===== src/rtl/square_reconstruct.sv =====
// Iterative squarer: rebuilds radicand O = Root*Root + Rem, one shift-add per clock.
// Flags remainders larger than 2*Root, which no square-root result can produce.
module square_reconstruct #(
  parameter int W = 16
) (
  input  logic             Clk,
  input  logic             Reset,
  input  logic             Start,
  input  logic [W-1:0]     Root,
  input  logic [W:0]       Rem,
  output logic [2*W-1:0]   O,
  output logic             Busy,
  output logic             Done,
  output logic             Err
);

  localparam int CW = (W > 1) ? $clog2(W) : 1;
  localparam logic [CW-1:0] LAST = CW'(W - 1);

  typedef enum logic [1:0] {
    IDLE,
    MUL,
    DONE
  } state_t;

  state_t          state_q, state_d;
  logic [2*W-1:0]  acc_q, acc_d;
  logic [2*W-1:0]  mcand_q, mcand_d;
  logic [W-1:0]    mult_q, mult_d;
  logic [CW-1:0]   count_q, count_d;
  logic            errl_q, errl_d;
  logic [2*W-1:0]  o_q, o_d;
  logic            err_q, err_d;
  logic            busy_q, busy_d;
  logic            done_q, done_d;
  logic [2*W-1:0]  acc_add;

  assign O    = o_q;
  assign Err  = err_q;
  assign Busy = busy_q;
  assign Done = done_q;

  // State and datapath registers; reset abandons any job in flight.
  always_ff @(posedge Clk or posedge Reset) begin
    if (Reset) begin
      state_q <= IDLE;
      acc_q   <= '0;
      mcand_q <= '0;
      mult_q  <= '0;
      count_q <= '0;
      errl_q  <= 1'b0;
      o_q     <= '0;
      err_q   <= 1'b0;
      busy_q  <= 1'b0;
      done_q  <= 1'b0;
    end else begin
      state_q <= state_d;
      acc_q   <= acc_d;
      mcand_q <= mcand_d;
      mult_q  <= mult_d;
      count_q <= count_d;
      errl_q  <= errl_d;
      o_q     <= o_d;
      err_q   <= err_d;
      busy_q  <= busy_d;
      done_q  <= done_d;
    end
  end

  // Next-state and shift-add step; O/Err only change on the final step.
  always_comb begin
    acc_add = mult_q[0] ? acc_q + mcand_q : acc_q;
    state_d = state_q;
    acc_d   = acc_q;
    mcand_d = mcand_q;
    mult_d  = mult_q;
    count_d = count_q;
    errl_d  = errl_q;
    o_d     = o_q;
    err_d   = err_q;
    busy_d  = busy_q;
    done_d  = 1'b0;
    unique case (state_q)
      IDLE: begin
        if (Start) begin
          state_d = MUL;
          mcand_d = {{W{1'b0}}, Root};
          mult_d  = Root;
          acc_d   = {{(W-1){1'b0}}, Rem};
          count_d = '0;
          errl_d  = Rem > {Root, 1'b0};
          busy_d  = 1'b1;
        end
      end
      MUL: begin
        acc_d   = acc_add;
        mcand_d = mcand_q << 1;
        mult_d  = mult_q >> 1;
        count_d = count_q + CW'(1);
        if (count_q == LAST) begin
          state_d = DONE;
          count_d = '0;
          o_d     = acc_add;
          err_d   = errl_q;
          busy_d  = 1'b0;
          done_d  = 1'b1;
        end
      end
      DONE: begin
        state_d = IDLE;
      end
      default: begin
        state_d = IDLE;
      end
    endcase
  end

endmodule


===== config.mk =====
export PLATFORM = asap7
export DESIGN_NAME = square_reconstruct
export DESIGN_NICKNAME = d
export VERILOG_FILES = /design/src/rtl/square_reconstruct.sv
export SDC_FILE = /design/constraint.sdc
export NUM_CORES = 1
export LEC_CHECK = 0
export ABC_AREA = 1
export BUFFER_PORTS_ARGS = -buffer_cell BUFx4_ASAP7_75t_R
export CAP_MARGIN = 30
export CORE_UTILIZATION = 43
export CORNER = TC
export CTS_BUF_LIST = BUFx4_ASAP7_75t_R BUFx8_ASAP7_75t_R BUFx16f_ASAP7_75t_R
export DETAILED_ROUTE_END_ITERATION = 10
export SLEW_MARGIN = 25
export SYNTH_ARGS = -nofsm -noshare
export SYNTH_HDL_FRONTEND = slang
export SYNTH_SLANG_ARGS = --single-unit

===== constraint.sdc =====
# times in ps, capacitances in fF
create_clock -name Clk -period 330 [get_ports Clk]
set_clock_uncertainty 10 [all_clocks]
set_input_delay 33 -clock Clk [delete_from_list [all_inputs] [get_ports Clk]]
set_output_delay 33 -clock Clk [all_outputs]
set_load 1 [all_outputs]

==> metrics.log, run 1 <==
[metrics] M2 routed wirelength after detailed routing: 1360 µm
[metrics] Starting Density: 0.437
[metrics] hold crit path type: in -> async
[metrics] final hold violations: 0
[metrics] CP Launch Point: mcand_q[0]
[metrics] via density per instance: 6.61
[metrics] dpl hpwl: 2590 µm
[metrics] Synth Register Bits: 122
[metrics] vias after detailed routing: 11400
[metrics] number of buffers on the longest clock path: 2
[metrics] clock insertion delay at the later pin of the skew report: 110 ps
[metrics] wire length of the first global-routing pass: 5320 µm
[metrics] category of the worst setup path launch point: register
[metrics] vias in the first global route: around 10000
[metrics] fraction of layout cells with a size suffix above 1: 0.357
[metrics] relative slew slack: 0.337
[metrics] std cell rows: 68
[metrics] shortest clock period the worst path allows after layout: ~340 ps
[metrics] most frequent cells in the layout: INVx1 (170), BUFx3 (144), NOR2x1 (123)
[metrics] Max FO, Critical Path: 3
[metrics] antenna-violating nets left: 0
[metrics] number of endpoints failing setup at the final stage: 31
[metrics] Worst Setup Slack post-DPL: -20.8 ps
[metrics] transition time of the tightest slew-check pin: 212 ps
[metrics] DIE WIDTH: ~21 µm
[metrics] unique cell type count in the Yosys netlist: 40
[metrics] GRT Resource Usage Total: 0.0986
[metrics] most common library cell in the layout ignoring fill and taps: INVx1
[metrics] DRC violation count after routing: 0
[metrics] arrival time of the worst setup path: 416 ps
[metrics] Floorplan Core Area: about 340 µm²
[metrics] PD cells: 23300 nW/µm²
[metrics] last weighted congestion value of the routability-driven placer: 0.596
[metrics] achievable clock frequency: roughly 3 GHz
[metrics] final wirelength: 3370 µm
[metrics] nets: 1609
[metrics] routed wl M4: 227 µm
[metrics] total power consumption of the routed design: 4.44 mW
[metrics] delay of the slowest cell on the worst path: 66 ps
[metrics] Routed M3 length: between 1500 and 2000 µm
[metrics] clk sink count: between 100 and 150
[metrics] number of maximum-capacitance constraint violations: 0
[metrics] Root Buffer Master: BUFx4
[metrics] final routed wire length divided by cell count: 1.96 µm
[metrics] cell chain of the critical path: NOR2x2 -> FAx1 -> INVx1 -> NAND2x1 -> NOR3x1 -> OAI21x1 -> AOI21x1 -> NOR2x1 -> XOR2x1 -> AOI21x1 -> OAI21x1
[metrics] count of buffering cells on the critical path with inverters included: 1
[metrics] IO Pins: 71
[metrics] Yosys warning total: 1
[metrics] Post-Route Utilization: 0.559
[metrics] violations in the final reports: negative setup slack
[metrics] global route overflow: 0
[metrics] slowest library cell on the worst path: DFFASRHQNx1
[metrics] initial drt markers: between 100 and 150
[metrics] required time at the worst-slack endpoint: 403 ps
[metrics] highest metal layer with signal wires: M5
[metrics] clock tree from TritonCTS: done
[metrics] worst-case setup margin in the final layout: -13.2 ps
[metrics] number of diodes: 0
[metrics] CTS buffer count: 17
[metrics] leakage power: 150 nW
[metrics] crit path kind: reg -> reg
[metrics] layout overhead on the synthesized area: 27.8%
[metrics] Pre-antenna DRT Iters: 4
[metrics] outcome: complete, but fails checks
[metrics] kind of capture point of the worst setup path: register
[metrics] top cell family by delay on the critical path: simple AND/OR/NAND/NOR gates
[metrics] Reg2Reg Launch Point: mcand_q[0]
[metrics] unrepaired setup endpoints after global routing: true
[metrics] Buffers on Ports: 70
[metrics] mean cell area of the mapped netlist: 0.130 µm²
[metrics] largest net degree at the start of global routing: 68
[metrics] post-CTS clock slew at the launch and capture registers of the worst setup and hold paths: 15 ps
[metrics] H-tree depth: 4
[metrics] Mapped Cells: 1145
[metrics] cell area after synthesis: 149 µm²
[metrics] sequential-to-total area share from yosys stat: 0.311
[metrics] Die ar.: 424 µm²
[metrics] Peak supply drop: around 7 mV
[metrics] Final Slew Violations: 0
[metrics] final period utilization: 1.04
[metrics] Die Span Y: between 20 and 25 µm
cell usage after synthesis:
library cell	n	area share
BUFx16f	1	0.0022
BUFx3	5	0.0029
BUFx6f	10	0.0098
FAx1	1	0.0014
OA211x2	2	0.0016
AOI21x1	107	0.084
BUFx8	1	0.0012
TIEHIx1	1	0.00029
AOI22x1	38	0.037
INVx1	174	0.051
OAI21x1	105	0.082
XOR2x2	28	0.030
DFFASRHQNx1	122	0.31
OAI22x1	5	0.0049
AO22x1	1	0.00088
AO32x1	19	0.015
AND2x4	2	0.0020
AND2x2	20	0.012
NAND2x2	27	0.026
BUFx2	33	0.016
MAJx2	10	0.0088
INVx3	1	0.00049
NAND3x1	11	0.012
NOR2x2	31	0.030
BUFx4f	3	0.0024
XNOR2x1	4	0.0047
NAND2x1	85	0.050
INVx2	7	0.0027
XOR2x1	10	0.012
AO21x1	44	0.026
OR2x2	1	0.00059
XNOR2x2	26	0.028
NOR2x1	126	0.074
OR3x1	35	0.021
AND3x1	15	0.0088
OA22x2	3	0.0029
OR5x1	1	0.00078
AO221x1	3	0.0029
OA21x2	23	0.016
NOR3x1	4	0.0043
registers in the layout, indices dropped and copies added (netlist names), 2 cells and up:
register  flops
acc_q        32
count_q       4
state_q       2
mult_q       16
mcand_q      32
O            32
area by class of cell:
type | instances | area [µm²]
tie cells | 122 | 5.34
clock buffers | 18 | 5.34
inverters | 182 | 8.16
repair buffers | 340 | 30.1
well taps | 136 | 3.97
clock inverters | 14 | 1.21
flip-flops and latches | 122 | 46.2
fillers | 1866 | 150
multi-input cells | 787 | 89.8
power breakdown:
| part | switching, mW | internal [mW] | leakage (nW) | total, mW |
|---|---|---|---|---|
| Sequential | 0.150 | 0.713 | 20.7 | 0.864 |
| Combinational | 1.65 | 1.32 | 120 | 2.97 |
| Clock | 0.236 | 0.369 | 9.83 | 0.606 |
| Total | 2.03 | 2.41 | 150 | 4.44 |
stage by stage:
stage	std cells	cell area, µm²	hold slack, ps	setup TNS, ps
after detailed placement	1554	173	48.1	-350
after floorplan	1266	154	29.3	-17.7
after global placement	1554	173	47.8	-274
final	1721	190	2.32	-145
after CTS	1711	189	0.150	-361
after global routing	1721	190	0.708	-731
routing by layer:
metal / track usage / up-vias
M6: 0 / 0
M7: 0 / -
M3: 0.204 / 443
M4: 0.0222 / 62
M2: 0.235 / 6440
M1: - / 4436
M5: 0.0172 / 0
kinds of logic (layout without fill, tap and decap cells):
family | count (synthesis) | in the layout | synth area share
compound gates | 350 | 350 | 0.273
xor+xnor | 68 | 68 | 0.0747
fa+ha+maj | 11 | 11 | 0.0102
buf+inv | 235 | 554 | 0.0890
flops | 122 | 122 | 0.311
other cells | 1 | 122 | 0.000294
simple gates | 358 | 358 | 0.242
repair_timing:
action,4_1_cts,5_1_grt
hold buffers,111,0
setup buffers,15,11
setup endpoints to repair,49,53
hold endpoints to repair,151,0
gates resized for setup,4,7
pin swaps,73,44
final timing paths:
| kind | end | slack, ps | depth (start not counted) |
|---|---|---|---|
| setup reg to reg | acc_q[18] | -13 | 11 |
| hold reg to reg | mult_q[2] | 48 | 1 |
| setup / recovery | acc_q[18] | -13 | 11 |
| hold / removal | Done | 2 | 6 |
| min in group Clk | acc_q[16] | 5 | 6 |
| max in group asynchronous | O[10] | 233 | 6 |
worst min-delay path, stage by stage:
cell,delay [ps]
BUFx2,15
BUFx2,17
BUFx4,24
BUFx2,20
INVx3,13
BUFx6f,30
Power figures use the tool's default switching activity.
==> inputs of run 2 (changes only) <==
- CORE_UTILIZATION: 43 -> 35
==> metrics.log, run 2 (synthesis results as in run 1) <==
[metrics] unrepaired setup endpoints after global routing: true
[metrics] via density per instance: 6.50 (-1.7%)
[metrics] clk sink count: 122 (unchanged)
[metrics] achievable clock frequency: 2.90 GHz (-0.58%)
[metrics] Final Slew Violations: 0 (unchanged)
[metrics] routed wl M4: 208 µm (-8.4%)
[metrics] largest net degree at the start of global routing: 68 (unchanged)
[metrics] vias after detailed routing: 11300 (-0.89%)
[metrics] number of fillers in the final layout: 2135 (+14%)
[metrics] last weighted congestion value of the routability-driven placer: 0.595 (-0.22%)
[metrics] Reg2Reg Launch Point: acc_q[9]
[metrics] delay of the slowest cell on the worst path: 85 ps (+19 ps)
[metrics] wire length of the first global-routing pass: 5450 µm (+2.4%)
[metrics] DRC violation count after routing: 0 (unchanged)
[metrics] Starting Density: 0.352 (-0.0851)
[metrics] count of buffering cells on the critical path with inverters included: 0 (-1)
[metrics] layout overhead on the synthesized area: 27.8% (about the same)
[metrics] dpl hpwl: 2630 µm (+1.3%)
[metrics] final hold violations: 0 (unchanged)
[metrics] most common library cell in the layout ignoring fill and taps: INVx1
[metrics] clock tree from TritonCTS: done
[metrics] Pre-antenna DRT Iters: 4 (unchanged)
[metrics] shortest clock period the worst path allows after layout: 345 ps (+2.00 ps)
[metrics] number of buffers on the longest clock path: 2 (unchanged)
[metrics] number of maximum-capacitance constraint violations: 0 (unchanged)
[metrics] PD cells: 23200 nW/µm² (-0.66%)
[metrics] hold crit path type: in -> reg
[metrics] Die ar.: 511 µm² (+21%)
[metrics] worst-case setup margin in the final layout: -15.2 ps (-2.00 ps)
[metrics] outcome: complete, but fails checks
[metrics] Peak supply drop: 6.70 mV (-4.5%)
[metrics] Die Span Y: 22.6 µm (+9.8%)
[metrics] beginning of the worst hold path: Rem[14]
[metrics] Root Buffer Master: BUFx4
[metrics] Worst Setup Slack post-DPL: -16.8 ps (+4.00 ps)
[metrics] cell chain of the critical path: XOR2x2 -> NAND2x2 -> NOR2x1 -> NOR2x1 -> AOI21x1 -> AND2x2 -> OAI21x1 -> NAND2x1 -> AOI21x1 -> OAI21x1
[metrics] number of endpoints failing setup at the final stage: 37 (+19%)
[metrics] cell count of the worst reg-to-reg path: 10 (-1)
[metrics] total power consumption of the routed design: 4.41 mW (-0.65%)
[metrics] crit path kind: reg -> reg
[metrics] post-CTS clock slew at the launch and capture registers of the worst setup and hold paths: 14 ps (about the same)
[metrics] top cell family by delay on the critical path: simple AND/OR/NAND/NOR gates
[metrics] number of diodes: 0 (unchanged)
[metrics] worst hold path cell count: 7
[metrics] GRT Resource Usage Total: 0.0846 (-0.0140)
[metrics] final routed wire length divided by cell count: 1.96 µm (about the same)
[metrics] arrival time of the worst setup path: 419 ps (+3 ps)
[metrics] Floorplan Core Area: 422 µm² (+24%)
[metrics] nets: 1607 (-0.12%)
[metrics] final wirelength: 3400 µm (+0.77%)
[metrics] DIE WIDTH: 22.6 µm (+9.8%)
[metrics] global route overflow: 0 (unchanged)
[metrics] std cell rows: 76 (+12%)
[metrics] violations in the final reports: negative setup slack
[metrics] CTS buffer count: 17 (unchanged)
[metrics] Setup TNS Final: -212 ps (-67.0 ps)
[metrics] required time at the worst-slack endpoint: 404 ps (about the same)
[metrics] transition time of the tightest slew-check pin: 172 ps (-40.0 ps)
[metrics] M2 routed wirelength after detailed routing: 1380 µm (+2.1%)
[metrics] category of the worst setup path launch point: register
[metrics] clock insertion delay at the later pin of the skew report: 113 ps (+4 ps)
[metrics] slowest library cell on the worst path: DFFASRHQNx1
[metrics] vias in the first global route: 10700 (+2.8%)
[metrics] Max FO, Critical Path: 6 (+3)
[metrics] capture endpoint of the worst hold path: acc_q[14]
[metrics] Post-Route Utilization: 0.450 (-0.109)
[metrics] most frequent cells in the layout: INVx1 (170), BUFx2 (127), BUFx3 (127)
[metrics] final period utilization: 1.05 (+0.00606)
[metrics] Routed M3 length: 1730 µm (unchanged)
[metrics] kind of capture point of the worst setup path: register
[metrics] H-tree depth: 4 (unchanged)
[metrics] fraction of layout cells with a size suffix above 1: 0.355 (-0.00208)
[metrics] antenna-violating nets left: 0 (unchanged)
[metrics] reg-to-reg critical path endpoint: acc_q[28]
[metrics] relative slew slack: 0.462 (+0.125)
[metrics] Buffers on Ports: 70 (unchanged)
[metrics] leakage power: 149 nW (-0.81%)
[metrics] register-to-register setup slack: -15 ps (-2 ps)
[metrics] initial drt markers: 188 (+38%)
[metrics] IO Pins: 71 (unchanged)
## run 2: cell type report
| type | instances | area, µm² | area share |
|---|---|---|---|
| clock inverters | 13 | 1.15 | 0.00606 |
| multi-input cells | 787 | 89.5 | 0.471 |
| inverters | 182 | 8.16 | 0.0429 |
| well taps | 152 | 4.43 | 0.0233 |
| clock buffers | 19 | 5.58 | 0.0294 |
| tie cells | 122 | 5.34 | 0.0281 |
| repair buffers | 338 | 29.7 | 0.156 |
| flip-flops and latches | 122 | 46.2 | 0.243 |
## run 2: worst max path at each step
stage,startpoint,endpoint,slack [ps],depth (start not counted)
3_5_place_dp,acc_q[9],acc_q[28],-17,10
3_3_place_gp,acc_q[9],acc_q[28],-12,10
4_1_cts,acc_q[9],acc_q[28],-19,10
6_report,acc_q[9],acc_q[28],-15,10
5_1_grt,acc_q[0],acc_q[28],-31,12
2_1_floorplan,acc_q[0],acc_q[18],-7,11
## run 2: metrics by stage
stage | hold WS (ps) | instance area (µm²) | instances
detailed placement | 47.7 | 171 | 1549
CTS | 0.327 | 189 | 1720
global route | 4.09 | 190 | 1735
global placement | 47.8 | 171 | 1549
finish | 9.02 | 190 | 1735
floorplan | 29.3 | 154 | 1266
## run 2: layer usage
metal | GRT usage | share of wire | vias to the layer above
M2 | 0.197 | 0.41 | 6337
M1 | - | - | 4435
M3 | 0.174 | 0.51 | 443
M7 | 0 | 0 | -
M4 | 0.0193 | 0.061 | 65
M5 | 0.0207 | 0.021 | 0
M6 | 0 | 0 | 0
## run 2: worst register-to-register path, delay by kind of cell (launching register included)
kind / cells / stage delay (ps)
DFF: 1 / 85
AOI/OAI and AO/OA: 4 / 75
xor gates and xnor gates: 1 / 54
and+or+nand+nor: 5 / 93
## run 2: what timing repair did
action | 4_1_cts | 5_1_grt
gates resized for setup | 4 | 3
hold buffers | 126 | 3
pin swaps | 38 | 25
endpoints found under the hold margin | 91 | 3
setup endpoints to repair | 48 | 56
setup buffers | 13 | 14
## run 2: report_power, final
part | total [mW] | switching (mW) | internal [mW]
Clock | 0.617 | 0.232 | 0.385
Combinational | 2.94 | 1.64 | 1.30
Sequential | 0.852 | 0.139 | 0.713
==> inputs of run 3 (changes only) <==
- CORE_UTILIZATION: 35 -> 56
- PLACE_DENSITY: unset -> 0.79
==> metrics.log, run 3 (synthesis results as in run 1) <==
[metrics] dpl hpwl: 2480 µm (-5.6%)
[metrics] PD cells: 23400 nW/µm² (+0.98%)
[metrics] number of diodes: 0 (unchanged)
[metrics] vias in the first global route: 10800 (+0.97%)
[metrics] sw frac: 0.461 (+0.00448)
[metrics] nets: 1602 (-0.31%)
[metrics] clock tree from TritonCTS: done
[metrics] number of buffers on the longest clock path: 2 (unchanged)
[metrics] achievable clock frequency: 2.94 GHz (+1.5%)
[metrics] most common library cell in the layout ignoring fill and taps: INVx1
[metrics] required time at the worst-slack endpoint: 402 ps (-2 ps)
[metrics] Peak supply drop: 10.7 mV (+60%)
[metrics] design internal power: 2.40 mW (about the same)
[metrics] std cell rows: 60 (-21%)
[metrics] clk sink count: 122 (unchanged)
[metrics] wire length of the first global-routing pass: 5450 µm (about the same)
[metrics] Routed M3 length: 1830 µm (+5.5%)
[metrics] Root Buffer Master: BUFx4
[metrics] clock network power share: 0.142 (+0.002)
[metrics] Pre-antenna DRT Iters: 4 (unchanged)
[metrics] combinational power share: 0.662 (-0.005)
[metrics] final hold violations: 0 (unchanged)
[metrics] M2 routed wirelength after detailed routing: 1160 µm (-16%)
[metrics] Worst Setup Slack post-DPL: -15.4 ps (+1.45 ps)
[metrics] final routed wire length divided by cell count: 2.01 µm (+2.6%)
[metrics] Final Slew Violations: 0 (unchanged)
[metrics] last weighted congestion value of the routability-driven placer: 0.599 (+0.66%)
[metrics] crit path kind: reg -> reg
[metrics] number of fillers in the final layout: 1225 (-43%)
[metrics] routed wl M4: 356 µm (+71%)
[metrics] Final Hold Slack: 5.03 ps (-3.98 ps)
[metrics] GRT Resource Usage Total: 0.125 (+0.0402)
[metrics] category of the worst setup path launch point: register
[metrics] Reg2Reg Launch Point: mcand_q[3]
[metrics] Floorplan Core Area: 263 µm² (-38%)
[metrics] Setup TNS Final: -210 ps (+2.53 ps)
[metrics] Max FO, Critical Path: 5 (-1)
[metrics] shortest clock period the worst path allows after layout: 340 ps (-5.26 ps)
[metrics] number of endpoints failing setup at the final stage: 43 (+16%)
[metrics] cell chain of the critical path: XNOR2x2 -> BUFx6f -> OAI21x1 -> NAND2x1 -> AOI21x1 -> AND2x2 -> OAI21x1 -> NAND2x1 -> AOI21x1 -> OAI21x1
[metrics] unrepaired setup endpoints after global routing: true
[metrics] delay of the slowest cell on the worst path: 82 ps (-3 ps)
[metrics] H-tree depth: 4 (unchanged)
[metrics] DRC violation count after routing: 0 (unchanged)
[metrics] arrival time of the worst setup path: 412 ps (-7 ps)
[metrics] layout overhead on the synthesized area: 27.6%
[metrics] global route overflow: 0 (unchanged)
[metrics] largest net degree at the start of global routing: 68 (unchanged)
[metrics] Die ar.: 335 µm² (-35%)
[metrics] DIE WIDTH: 18.3 µm (-19%)
[metrics] IO Pins: 71 (unchanged)
[metrics] post-CTS clock slew at the launch and capture registers of the worst setup and hold paths: 15 ps (+2 ps)
[metrics] final period utilization: 1.03 (-0.0159)
[metrics] total power consumption of the routed design: 4.45 mW (+0.81%)
[metrics] worst-case setup margin in the final layout: -9.89 ps (+5.26 ps)
[metrics] via density per instance: 6.88 (+5.9%)
[metrics] vias after detailed routing: 11700 (+3.6%)
[metrics] most frequent cells in the layout: INVx1 (170), BUFx3 (140), NOR2x1 (123)
[metrics] CTS buffer count: 17 (unchanged)
[metrics] initial drt markers: 265 (+41%)
[metrics] antenna-violating nets left: 0 (unchanged)
[metrics] Post-Route Utilization: 0.721 (+0.271)
[metrics] transition time of the tightest slew-check pin: 176 ps (+3.45 ps)
[metrics] leakage power: 150 nW (+0.72%)
[metrics] hold crit path type: in -> async
[metrics] kind of capture point of the worst setup path: register
[metrics] Die Span Y: 18.3 µm (-19%)
[metrics] outcome: complete, but fails checks
[metrics] sequential power share: 0.196 (+0.003)
[metrics] Psw: 2.05 mW (+1.8%)
[metrics] final wirelength: 3410 µm (+0.41%)
[metrics] fraction of layout cells with a size suffix above 1: 0.354 (-0.000776)
[metrics] Buffers on Ports: 70 (unchanged)
[metrics] relative slew slack: 0.451 (-0.0108)
[metrics] Starting Density: 0.565 (+0.213)
[metrics] violations in the final reports: negative setup slack
[metrics] clock insertion delay at the later pin of the skew report: 109 ps (-4 ps)
[metrics] most repeated library cell on the critical path: OAI21x1
[metrics] CP Launch Point: mcand_q[3]
[metrics] number of maximum-capacitance constraint violations: 0 (unchanged)
[metrics] slowest library cell on the worst path: DFFASRHQNx1
==> run 3: changes by cell type in the layout (fill, tap and decap cells not counted), sizes merged <==
cell and change:
CKINVDC +3, BUF -5, INV -3
==> run 3: final cells by class <==
type,count,area (µm²),area share
Tap cell,120,3.50,0.0184
Multi-Input combinational cell,787,89.7,0.472
Clock buffer,19,5.51,0.0290
Sequential cell,122,46.2,0.244
Tie cell,122,5.34,0.0281
Clock inverter,13,1.98,0.0104
Inverter,182,8.16,0.0430
Timing Repair Buffer,333,29.4,0.155
==> run 3: per-stage QoR <==
step,instance area (µm²),instances
floorplan,154,1266
global placement,172,1532
detailed placement,172,1532
CTS,189,1687
global route,190,1698
finish,190,1698
==> run 3: per-layer routing <==
metal,vias up,part of all wire,GRT usage
M7,-,0,0
M6,0,0,0
M5,0,0.019,0.0232
M4,83,0.10,0.0263
M3,745,0.54,0.272
M2,6435,0.34,0.284
M1,4423,-,-
==> run 3: worst paths after layout <==
check                                   end  slack (ps)  cells after the start
worst max-delay path              acc_q[28]         -10                     10
worst min-delay path                  O[17]           5                      6
worst max register to register    acc_q[28]         -10                     10
worst min register to register    mult_q[9]          48                      1
max in group asynchronous          acc_q[6]         212                      6
min in group Clk                mcand_q[12]           5                      6
==> run 3: worst max-delay path, delay by kind of cell, from the launching register on <==
kind	cells	cell delay, ps
AOI/OAI and AO/OA	5	90
xor gates and xnor gates	1	50
DFF	1	82
and+or+nand+nor	3	58
buffers and inverters	1	21
==> run 3: repair_timing <==
| action | CTS | global route |
|---|---|---|
| hold buffers | 110 | 0 |
| pin swaps | 72 | 56 |
| endpoints found under the hold margin | 89 | 0 |
| setup endpoints to repair | 47 | 51 |
| setup buffers | 13 | 11 |
| resized for setup | 4 | 5 |
==> run 3: power by group through the flow <==
stage          Combinational [mW]  Sequential [mW]  Clock, mW
2_1_floorplan                2.20            0.891          0
3_3_place_gp                 2.79            0.876          0
3_5_place_dp                 2.81            0.880          0
4_1_cts                      2.90            0.870      0.635
5_1_grt                      3.06            0.883      0.649
6_report                     2.94            0.871      0.634
